--- config.mk ---
export PLATFORM = ihp-sg13g2
export DESIGN_NAME = storage_read_responder
export DESIGN_NICKNAME = d
export VERILOG_FILES = /design/src/rtl/storage_pkg.sv /design/src/rtl/storage_read_responder_arb.sv /design/src/rtl/storage_read_responder.sv
export SDC_FILE = /design/constraint.sdc
export NUM_CORES = 1
export LEC_CHECK = 0
export ABC_AREA = 1
export ABC_CLOCK_PERIOD_IN_PS = 3800
export BUFFER_PORTS_ARGS = -buffer_cell sg13g2_buf_2
export CAP_MARGIN = 0
export CORE_ASPECT_RATIO = 1.1
export CORE_MARGIN = 20
export CORE_UTILIZATION = 54
export CTS_BUF_LIST = sg13g2_buf_2
export DETAILED_ROUTE_END_ITERATION = 10
export PLACE_DENSITY_LB_ADDON = 0.25
export SLEW_MARGIN = 25
export SYNTH_ARGS = -nofsm -noshare
export SYNTH_HDL_FRONTEND = slang
export SYNTH_HIERARCHICAL = 1
export SYNTH_SLANG_ARGS = --single-unit
--- constraint.sdc ---
create_clock -name clk -period 3.8 [get_ports clk]
set_clock_uncertainty 0.1 [all_clocks]
set_input_delay 0 -clock clk [delete_from_list [all_inputs] [get_ports clk]]
set_output_delay 0 -clock clk [all_outputs]
set_load 0.02 [all_outputs]
--- src/rtl/storage_pkg.sv ---
// Shared types for the storage read responder: FSM states, master indices, counter width.
// Latency: n/a (declarations only). Backpressure: n/a.
// Consumers import storage_pkg::*.
package storage_pkg;

    typedef enum logic [1:0] {
        IDLE  = 2'd0,
        ISSUE = 2'd1,
        WAIT  = 2'd2,
        RESP  = 2'd3
    } rd_state_e;

    localparam logic MST_FETCH = 1'b0;
    localparam logic MST_EXEC  = 1'b1;

    // Wide enough to count up to the largest supported MEM_LAT (4).
    localparam int LAT_CNT_W = 3;

endpackage

--- src/rtl/storage_read_responder_arb.sv ---
// read_grant_arb: picks which master is granted (STORAGE_READ_RR_EN selects round-robin, else exec-priority).
// Latency: combinational. Backpressure: none; the caller only samples the grant when en is high.
// ptr is the index granted last; round-robin hands a tie to the other master.
module read_grant_arb
    import storage_pkg::*;
(
    input  logic req_fetch,
    input  logic req_exec,
    input  logic ptr,
    input  logic en,
    output logic gnt
);

`ifdef STORAGE_READ_RR_EN
    always_comb begin
        gnt = MST_FETCH;
        if (en) begin
            if (req_fetch && req_exec)
                gnt = ~ptr;
            else if (req_exec)
                gnt = MST_EXEC;
            else
                gnt = MST_FETCH;
        end
    end
`else
    logic unused_ptr;
    assign unused_ptr = ptr ^ req_fetch;
    assign gnt = (en && req_exec) ? MST_EXEC : MST_FETCH;
`endif

endmodule

--- src/rtl/storage_read_responder.sv ---
// Arbitrates two read masters onto one fixed-latency memory port (macro STORAGE_READ_RR_EN: round-robin ties).
// Latency: request edge to readFin is MEM_LAT+2 cycles; back-to-back grants issue straight from RESP.
// Backpressure: a master holds readEn until its readFin; the memory side never stalls.
module storage_read_responder
    import storage_pkg::*;
#(
    parameter int ADDR_W  = 28,
    parameter int MEM_LAT = 1
) (
    input  logic              clk,
    input  logic              rst,
    input  logic              fetch_readEn,
    input  logic [ADDR_W-1:0] fetch_readAddr,
    output logic [31:0]       fetch_readData,
    output logic              fetch_readFin,
    input  logic              exec_readEn,
    input  logic [ADDR_W-1:0] exec_readAddr,
    output logic [31:0]       exec_readData,
    output logic              exec_readFin,
    output logic              mem_rdEn,
    output logic [ADDR_W-3:0] mem_rdAddr,
    input  logic [31:0]       mem_rdData,
    output logic              readIdxMaster,
    output logic              busy
);

    rd_state_e            state;
    logic [LAT_CNT_W-1:0] lat_cnt;
    logic                 rr_ptr;
    logic                 req_fetch;
    logic                 req_exec;
    logic                 arb_en;
    logic                 gnt;
    logic                 unused_addr_lsb;

    assign unused_addr_lsb = ^{fetch_readAddr[1:0], exec_readAddr[1:0]};

    // The master finishing in RESP must not win again in the same cycle.
    assign req_fetch = fetch_readEn && !(state == RESP && readIdxMaster == MST_FETCH);
    assign req_exec  = exec_readEn  && !(state == RESP && readIdxMaster == MST_EXEC);
    assign arb_en    = (state == IDLE) || (state == RESP);
    assign busy      = (state != IDLE);

    read_grant_arb u_arb (
        .req_fetch (req_fetch),
        .req_exec  (req_exec),
        .ptr       (rr_ptr),
        .en        (arb_en),
        .gnt       (gnt)
    );

    always_ff @(posedge clk or posedge rst) begin
        if (rst) begin
            state          <= IDLE;
            lat_cnt        <= '0;
            rr_ptr         <= MST_FETCH;
            readIdxMaster  <= MST_FETCH;
            mem_rdEn       <= 1'b0;
            mem_rdAddr     <= '0;
            fetch_readFin  <= 1'b0;
            exec_readFin   <= 1'b0;
            fetch_readData <= '0;
            exec_readData  <= '0;
        end else begin
            mem_rdEn      <= 1'b0;
            fetch_readFin <= 1'b0;
            exec_readFin  <= 1'b0;
            case (state)
                IDLE, RESP: begin
                    if (req_fetch || req_exec) begin
                        state         <= ISSUE;
                        readIdxMaster <= gnt;
                        rr_ptr        <= gnt;
                        mem_rdEn      <= 1'b1;
                        mem_rdAddr    <= (gnt == MST_EXEC) ? exec_readAddr[ADDR_W-1:2]
                                                           : fetch_readAddr[ADDR_W-1:2];
                    end else begin
                        state <= IDLE;
                    end
                end
                ISSUE: begin
                    state   <= WAIT;
                    lat_cnt <= LAT_CNT_W'(1);
                end
                WAIT: begin
                    // Memory data is valid on the MEM_LAT-th cycle after the strobe.
                    if (lat_cnt == LAT_CNT_W'(MEM_LAT)) begin
                        state   <= RESP;
                        lat_cnt <= '0;
                        if (readIdxMaster == MST_EXEC) begin
                            exec_readData <= mem_rdData;
                            exec_readFin  <= 1'b1;
                        end else begin
                            fetch_readData <= mem_rdData;
                            fetch_readFin  <= 1'b1;
                        end
                    end else begin
                        lat_cnt <= lat_cnt + LAT_CNT_W'(1);
                    end
                end
                default: state <= IDLE;
            endcase
        end
    end

endmodule
==> impl_metrics.csv, run 1 <==
group,metric,value,unit
run_status,status,"finished, violations left",
run_status,violations,"fanout limit",
critical_path,crit_start,"state[0]$_DFFE_PP0P_",
floorplanning,coreArea,13800,sq um
finish,diodes,0,
clock_network,cts_buffers,17,
global_routing,track_usage,11.2,%
sta,worst_pin_slew,0.243,ns
finish,layout-drive-gt1-share,27.2,%
floorplanning,initial_core_util,56.3,%
yosys,synth.cell_area,7770,sq um
clock_network,numClockSinks,99,
route,wl,21.5,mm
route,wl_metal4,1.22,mm
sta,setup_slack,1.43,ns
min_path,min-delay-start,"exec_readEn",
global_routing,grt_remaining_overflow,0,
route,drc,0,
pwr,p_seq_share,54.1,%
flow_run,cap_violations,0,
sta,finalHoldViolCount,0,
sta,drv_slew,0,
finish,mostFrequentLayoutCells,"buf_2, nand2_1, dfrbpq_1",
finish,area_growth,44.0,%
sta,relSlewSlack,90.3,%
pwr,netSwitchingPower,1340,uW
clock_network,cts_tree,"done",
route,viasPerCell,5.67,
global_routing,grt_pass1_wl,31.8,mm
sta,max_freq,422,MHz
critical_path,worst-setup-path-type,"flip-flop to flip-flop",
min_path,hold_class,"input pin to flip-flop",
route,drtIter0Drc,289,
route,ant_nets,0,
global_routing,antenna_found_initial,0,
critical_path,critPathRequiredTime,3.93,ns
pwr,p_leak,0.269,uW
pwr,clkPwrFrac,7.5,%
clock_network,postCtsSetupBuffers,0,
yosys,synth_nets,521,
critical_path,arrival,2.50,ns
critical_path,path_max_fanout,8,
clock_network,insertion_delay,0.34,ns
pwr,p_total,4220,uW
sta,setup_viol,0,
route,dr.pass1.iters,4,
placed_design,dpl_worst_slack,2.15,ns
clock_network,path_clk_slew,0.08,ns
route,vias,4273,
pwr,ir_drop,5.19,mV
floorplanning,die_x,154,um
floorplanning,die_area,25600,sq um
route,wl_metal3,8.28,mm
sta,tns,0,ns
finish,mostFrequentLayoutCell,"buf_2",
route,metal2_length,12.0,mm
critical_path,endpoint_kind,"flip-flop",
clock_network,clock-root-buffer,"buf_2",
floorplanning,tap_cells,0,
finish,fin_util,81.0,%
critical_path,start_kind,"flip-flop",
floorplanning,pin_count,187,
critical_path,r2r-start,"state[0]$_DFFE_PP0P_",
placed_design,gp_congestion,0.586,
pwr,p_int,2880,uW
floorplanning,std_cell_rows,32,
clock_network,htreeDepth,4,
sta,min_period,2.37,ns
sta,drv_fanout,1,
yosys,yosys_warnings,4,
sta,grt_setup_unrepaired,"no",
route,avgRoutedWirePerCell,28.5,um
pwr,combPwrFrac,38.4,%
global_routing,grt_pass1_vias,4211,
pwr,switching_share,31.8,%
sta,min_period_over_period,62.3,%
floorplanning,dieHeight,166,um
finish,nFillCells,489,
yosys,synthCells,429,
global_routing,grt_max_degree,17,
pwr,p_per_area,377,nW/um^2
clock_network,clockBufferDepth,2,
placed_design,port_buffers,182,
finish,nets,835,
yosys,avgSynthCellArea,18.1,sq um
placed_design,dp_hpwl,13.8,mm
==> final timing paths <==
kind / end / slack, ns / cells after the start
max: mem_rdAddr[14]$_DFFE_PP0P_ / 1.43 / 12
min: mem_rdAddr[22]$_DFFE_PP0P_ / 0.12 / 6
max reg2reg: mem_rdAddr[14]$_DFFE_PP0P_ / 1.43 / 12
min reg2reg: fetch_readData[8]$_DFFE_PP0P_ / 0.20 / 2
max in group asynchronous: mem_rdAddr[25]$_DFFE_PP0P_ / 2.57 / 6
min in group asynchronous: mem_rdAddr[24]$_DFFE_PP0P_ / 0.28 / 3
==> sequential cells by signal, indices dropped and copies added, names as in the netlist <==
| signal | count |
|---|---|
| exec_readData | 32 |
| exec_readFin | 1 |
| fetch_readData | 32 |
| fetch_readFin | 1 |
| lat_cnt | 3 |
| mem_rdAddr | 26 |
| mem_rdEn | 1 |
| readIdxMaster | 1 |
| state | 2 |
==> per-stage QoR <==
step                instances  cell area (sq um)  hold slack [ns]
finish                    754              11200            0.118
global route              754              11200           0.0846
CTS                       754              11200           0.0440
detailed placement        632               9470           0.0961
global placement          632               9470           0.0910
floorplan                 429               7770           0.0242
==> power groups by stage <==
stage / sequential, uW / combinational (uW) / clock [uW]
after floorplan: 2550 / 612 / 0
after global placement: 2280 / 1380 / 0
after detailed placement: 2300 / 1420 / 0
after CTS: 2270 / 1560 / 322
after global routing: 2310 / 1750 / 360
final: 2280 / 1620 / 317
==> worst max-delay path, stage by stage (launching register included) <==
cell and delay (ns):
dfrbpq_1 0.22, inv_1 0.06, nand2b_1 0.08, nand2_1 0.10, buf_1 0.21, nand2_2 0.09, inv_2 0.11, buf_1 0.22
mux2_1 0.21, dlygate4sd3_1 0.38, nand3_1 0.05, dlygate4sd3_1 0.38, nand2_1 0.06
==> what timing repair did <==
action,in CTS,in global routing
hold buffers,92,0
hold endpoints to repair,97,0
gates resized for setup,0,0
==> area by class of cell <==
| cell class | count | area (sq um) | area share [%] |
|---|---|---|---|
| clock buffers | 17 | 154 | 1.38 |
| inverters | 42 | 230 | 2.06 |
| clock inverters | 13 | 70.8 | 0.632 |
| multi-input cells | 263 | 2400 | 21.5 |
| flip-flops and latches | 99 | 4850 | 43.3 |
| repair buffers | 320 | 3490 | 31.2 |
==> metal layers <==
layer | global-route usage [%] | part of all wire (%) | up-vias
Metal3 | 14.7 | 39 | 162
Metal5 | 0 | 0 | -
Metal2 | 31.2 | 56 | 2026
Metal1 | - | - | 2085
Metal4 | 0.789 | 5.7 | 0
Note: power is estimated with default switching activity, not from simulation.
==> run 2: changes to the inputs <==
ABC_CLOCK_PERIOD_IN_PS = 2500   (was 3800)
CORE_UTILIZATION = 50   (was 54)
clock period = 2.5 ns   (was 3.8 ns; I/O delays follow)
==> run 2 against run 1 <==
- the run still ends with fanout limit unresolved
- power rose by 51%
- largest cell class unchanged
- first-iteration DRC count fell by 30%
- hold slack got worse by 0.012 ns
- die area rose by 6.0%
- routed wire length fell by 2.1%
- sequential power rose by 52%
- non-clock buffer count rose by 3
- critical path depth fell by 1
- final cell count rose by 0.40%
==> impl_metrics.csv, run 2 (synthesized netlist as in run 1, its figures left out) <==
group,metric,value,unit
run_status,status,"finished, violations left",
run_status,violations,"fanout limit",
sta,setup_viol,0,
clock_network,insertion_delay,0.34,ns
route,dr.pass1.iters,4,
global_routing,grt_remaining_overflow,0,
finish,diodes,0,
finish,nets,838,
critical_path,slowest_stage,"dlygate4sd3_1",
global_routing,grt_max_degree,17,
sta,max_freq,449,MHz
finish,mostFrequentLayoutCells,"buf_2, nand2_1, dfrbpq_1",
placed_design,port_buffers,182,
floorplanning,dieHeight,171,um
sta,drv_slew,0,
placed_design,dpl_worst_slack,1.03,ns
route,drc,0,
clock_network,cts_tree,"done",
min_path,hold_class,"input pin to flip-flop",
clock_network,cts_resized,0,
finish,area_growth,44.2,%
sta,finalHoldViolCount,0,
sta,fin_hold_ws,0.106,ns
pwr,ir_drop,13.1,mV
critical_path,r2r_cells,11,
sta,drv_fanout,1,
critical_path,worst-setup-path-type,"flip-flop to flip-flop",
floorplanning,std_cell_rows,33,
min_path,hold-path-cell-count,6,
placed_design,dpl_cell_area,9500,sq um
route,vias,4173,
flow_run,cap_violations,0,
critical_path,max_stage_delay,0.38,ns
finish,regArea,4850,sq um
floorplanning,initial_core_util,52.6,%
route,avgRoutedWirePerCell,27.8,um
finish,multi_input_area,2400,sq um
sta,tns,0,ns
global_routing,antenna_found_initial,0,
finish,nFillCells,618,
global_routing,track_usage,10.6,%
critical_path,path_max_fanout,8,
route,wl,21.1,mm
floorplanning,pin_count,187,
finish,mostFrequentLayoutCell,"buf_2",
critical_path,r2r-end,"mem_rdAddr[18]$_DFFE_PP0P_",
critical_path,start_kind,"flip-flop",
critical_path,arrival,2.36,ns
min_path,min-delay-start,"exec_readEn",
min_path,whs_endpoint,"mem_rdAddr[2]$_DFFE_PP0P_",
clock_network,postCtsSetupBuffers,0,
sta,grt_setup_unrepaired,"no",
floorplanning,tap_cells,0,
sta,min_period,2.23,ns
clock_network,cts_buffers,17,
clock_network,numClockSinks,99,
critical_path,endpoint_kind,"flip-flop",
critical_path,critPathRequiredTime,2.63,ns
critical_path,r2r-start,"state[0]$_DFFE_PP0P_",
clock_network,clock-root-buffer,"buf_2",
sta,worst_pin_slew,0.247,ns
placed_design,gp_congestion,0.593,
global_routing,grt_pass1_vias,4303,
route,ant_nets,0,
floorplanning,coreArea,14800,sq um
critical_path,reg2reg_slack,0.27,ns
sta,setup_slack,0.274,ns
sta,relSlewSlack,90.2,%
finish,top_regs,"exec_readData x32, fetch_readData x32, mem_rdAddr x26",
pwr,p_leak,0.319,uW
floorplanning,die_x,159,um
critical_path,path_cells,"inv_1 -> nand2b_1 -> nand2_1 -> nand2_2 -> inv_2 -> buf_1 -> mux2_1 -> dlygate4sd3_1 -> nand3_1 -> dlygate4sd3_1 -> nand2_1",
floorplanning,die_area,27100,sq um
clock_network,path_clk_slew,0.08,ns
route,drtIter0Drc,201,
placed_design,dp_hpwl,13.8,mm
critical_path,crit_start,"state[0]$_DFFE_PP0P_",
pwr,p_per_area,570,nW/um^2
clock_network,clockBufferDepth,2,
route,viasPerCell,5.51,
clock_network,htreeDepth,4,
global_routing,grt_pass1_wl,31.9,mm
sta,min_period_over_period,89.0,%
finish,layout-drive-gt1-share,27.1,%
finish,post-route-cell-area,11200,sq um
## run 2: changes by cell type in the layout (fill, tap and decap cells not counted), sizes merged
cell | before | now
dlygate4sd3 | 92 | 91
buf | 245 | 249
## run 2: power breakdown
group / switching [uW] / internal [uW]
Combinational: 1400 / 1030
Clock: 342 / 149
Sequential: 273 / 3200
## run 2: what timing repair did
action	CTS	global route
hold buffers	91	0
endpoints found under the hold margin	97	0
setup endpoints to repair	0	0
## run 2: through the flow
stage          std cells  total power, uW  utilization (%)
2_1_floorplan        429             4800                -
3_3_place_gp         636             5580             64.2
3_5_place_dp         636             5660             64.2
4_1_cts              757             6330             75.8
5_1_grt              757             6710             75.8
6_report             757             6390             75.8
## run 2: cell type report
class / count / area share [%]
clock buffer: 17 / 1.38
clock inverter: 13 / 0.631
inverter: 42 / 2.06
multi-input combinational: 263 / 21.4
sequential: 99 / 43.3
timing repair buffer: 323 / 31.2
## run 2: routing by layer
| layer | up-vias | part of all wire, % | routed length, um | track usage (%) |
|---|---|---|---|---|
| Metal2 | 1941 | 54 | 11300 | 28.4 |
| Metal1 | 2100 | - | - | - |
| Metal3 | 132 | 42 | 8880 | 15.4 |
| Metal5 | - | 0 | 0 | 0 |
| Metal4 | 0 | 4.0 | 850 | 0.275 |
## run 2: critical path, delay by kind of cell (launching register included)
| kind | cells | cell delay [ns] |
|---|---|---|
| buffers and inverters | 5 | 1.16 |
| flip-flops | 1 | 0.22 |
| AND/OR/NAND/NOR | 5 | 0.42 |
| multiplexers | 1 | 0.22 |
## run 2: worst max path at each step
stage	end	slack, ns
finish	mem_rdAddr[18]$_DFFE_PP0P_	0.27
global route	mem_rdAddr[18]$_DFFE_PP0P_	0.15
CTS	mem_rdAddr[18]$_DFFE_PP0P_	0.34
detailed placement	mem_rdAddr[0]$_DFFE_PP0P_	1.03
global placement	mem_rdAddr[4]$_DFFE_PP0P_	1.09
floorplan	exec_readData[0]$_DFFE_PP0P_	0.49
==> run 3: changes to the inputs <==
PLACE_DENSITY = 0.82   (was not set)
PLACE_DENSITY_LB_ADDON = not set   (was 0.25)
==> run 3 against run 2 <==
- the flow still finishes with violations (fanout limit)
- core utilization is the same
- critical path depth is 1 lower
- sequential share of layout area did not move
- power is essentially flat
- highest routed layer unchanged
==> impl_metrics.csv, run 3 (synthesized netlist as in run 1, its figures left out) <==
group,metric,value,unit
floorplanning,initial_core_util,52.6,%
sta,drv_slew,0,
critical_path,slowest_stage,"dlygate4sd3_1",
critical_path,arrival,2.35,ns
global_routing,grt_pass1_vias,4316,
floorplanning,tap_cells,0,
pwr,p_total,6390,uW
min_path,whs_endpoint,"fetch_readData[10]$_DFFE_PP0P_",
finish,area_growth,44.2,%
floorplanning,die_x,159,um
clock_network,insertion_delay,0.35,ns
route,viasPerCell,5.59,
route,highest-signal-layer,"Metal4",
floorplanning,pin_count,187,
finish,layout-drive-gt1-share,27.1,%
finish,nFillCells,574,
floorplanning,coreArea,14800,sq um
run_status,status,"finished, violations left",
run_status,violations,"fanout limit",
critical_path,path_cells,"nand2b_1 -> nand2_1 -> nand2_2 -> inv_2 -> buf_1 -> mux2_1 -> dlygate4sd3_1 -> nand3_1 -> dlygate4sd3_1 -> nand2_1",
sta,setup_viol,0,
critical_path,r2r-end,"mem_rdAddr[9]$_DFFE_PP0P_",
route,avgRoutedWirePerCell,27.7,um
sta,tns,0,ns
finish,final-instance-count-excl-fill,757,
pwr,p_int,4370,uW
clock_network,numClockSinks,99,
floorplanning,die_area,27100,sq um
route,wl,21.0,mm
route,metal2_length,11.4,mm
sta,finalHoldViolCount,0,
critical_path,worst-setup-path-type,"flip-flop to flip-flop",
route,wl_metal4,928,um
critical_path,start_kind,"flip-flop",
finish,mostFrequentLayoutCell,"buf_2",
critical_path,endpoint_kind,"flip-flop",
route,drc,0,
min_path,hold-path-cell-count,4,
critical_path,max_stage_delay,0.42,ns
route,ant_nets,0,
sta,drv_fanout,1,
pwr,clkPwrFrac,7.7,%
clock_network,cts_buffers,17,
clock_network,cts_tree,"done",
critical_path,path_max_fanout,8,
critical_path,critPathRequiredTime,2.64,ns
global_routing,grt_remaining_overflow,0,
sta,max_freq,452,MHz
sta,grt_setup_unrepaired,"no",
finish,nets,838,
route,wl_metal3,8.64,mm
clock_network,clockBufferDepth,2,
placed_design,dp_hpwl,14.1,mm
sta,min_period,2.21,ns
flow_run,cap_violations,0,
min_path,hold_class,"input pin to flip-flop",
placed_design,gp_congestion,0.600,
sta,worst_pin_slew,0.255,ns
finish,diodes,0,
finish,post-route-cell-area,11200,sq um
pwr,p_per_area,570,nW/um^2
critical_path,crit_start,"state[1]$_DFFE_PP0P_",
placed_design,port_buffers,182,
pwr,combPwrFrac,38.0,%
clock_network,htreeDepth,4,
sta,relSlewSlack,89.8,%
placed_design,dpl_cell_area,9500,sq um
critical_path,r2r-start,"state[1]$_DFFE_PP0P_",
route,drtIter0Drc,256,
critical_path,reg2reg_slack,0.29,ns
route,vias,4229,
finish,mostFrequentLayoutCells,"buf_2, nand2_1, dfrbpq_1",
pwr,p_leak,0.329,uW
critical_path,r2r_cells,10,
sta,min_period_over_period,88.5,%
clock_network,clock-root-buffer,"buf_2",
clock_network,path_clk_slew,0.08,ns
placed_design,place_inst,636,
critical_path,crit_family,"buffers and inverters",
finish,top_regs,"exec_readData x32, fetch_readData x32, mem_rdAddr x26",
pwr,ir_drop,9.50,mV
floorplanning,std_cell_rows,33,
pwr,switching_share,31.6,%
floorplanning,dieHeight,171,um
pwr,p_seq_share,54.3,%
min_path,min-delay-start,"mem_rdData[10]",
sta,fin_hold_ws,0.112,ns
route,dr.pass1.iters,4,
global_routing,grt_max_degree,17,
global_routing,antenna_found_initial,0,
global_routing,track_usage,10.6,%
pwr,netSwitchingPower,2020,uW
global_routing,grt_pass1_wl,31.9,mm
critical_path,critPathBufInv,4,
==> run 3: layer usage <==
metal | vias up | global-route usage, %
Metal1 | 2100 | -
Metal2 | 1978 | 28.7
Metal3 | 151 | 15.2
Metal4 | 0 | 0.343
Metal5 | - | 0
==> run 3: layout make-up <==
| cell class | count | area, sq um | area share [%] |
|---|---|---|---|
| clock buffer | 17 | 154 | 1.38 |
| clock inverter | 13 | 70.8 | 0.631 |
| inverter | 42 | 230 | 2.06 |
| multi-input combinational | 263 | 2400 | 21.4 |
| sequential | 99 | 4850 | 43.3 |
| timing repair buffer | 323 | 3500 | 31.2 |
==> run 3: how the worst max path moves through the flow <==
stage	end	slack, ns	cells after the start
final	mem_rdAddr[9]$_DFFE_PP0P_	0.29	10
after detailed placement	mem_rdAddr[6]$_DFFE_PP0P_	0.89	10
after CTS	mem_rdAddr[9]$_DFFE_PP0P_	0.41	11
after global routing	mem_rdAddr[9]$_DFFE_PP0P_	0.16	11
after global placement	mem_rdAddr[3]$_DFFE_PP0P_	1.0	10
after floorplan	exec_readData[0]$_DFFE_PP0P_	0.49	1
==> run 3: power groups by stage <==
stage	Clock (uW)	Combinational (uW)	Sequential, uW
global placement	0	2090	3480
CTS	497	2370	3460
detailed placement	0	2170	3500
global route	558	2640	3520
finish	491	2430	3470
floorplan	0	931	3870
==> run 3: what timing repair did <==
item | CTS | global route
setup buffers | 0 | 0
hold endpoints to repair | 97 | 0
setup endpoints to repair | 0 | 0
hold buffers | 91 | 0
resized for setup | 0 | 0
==> run 3: worst reg2reg max path: stages, from the launching register on <==
cell           delay [ns]
dfrbpq_1             0.25
nand2b_1             0.12
nand2_1              0.23
nand2_2              0.08
inv_2                0.08
buf_1                0.16
mux2_1               0.16
dlygate4sd3_1        0.37
nand3_1              0.09
dlygate4sd3_1        0.42
nand2_1              0.05
==> run 3: per-stage QoR <==
step | setup WS [ns] | util (%)
floorplan | 0.487 | -
global placement | 0.999 | 64.2
detailed placement | 0.892 | 64.2
CTS | 0.405 | 75.8
global route | 0.162 | 75.8
finish | 0.287 | 75.8
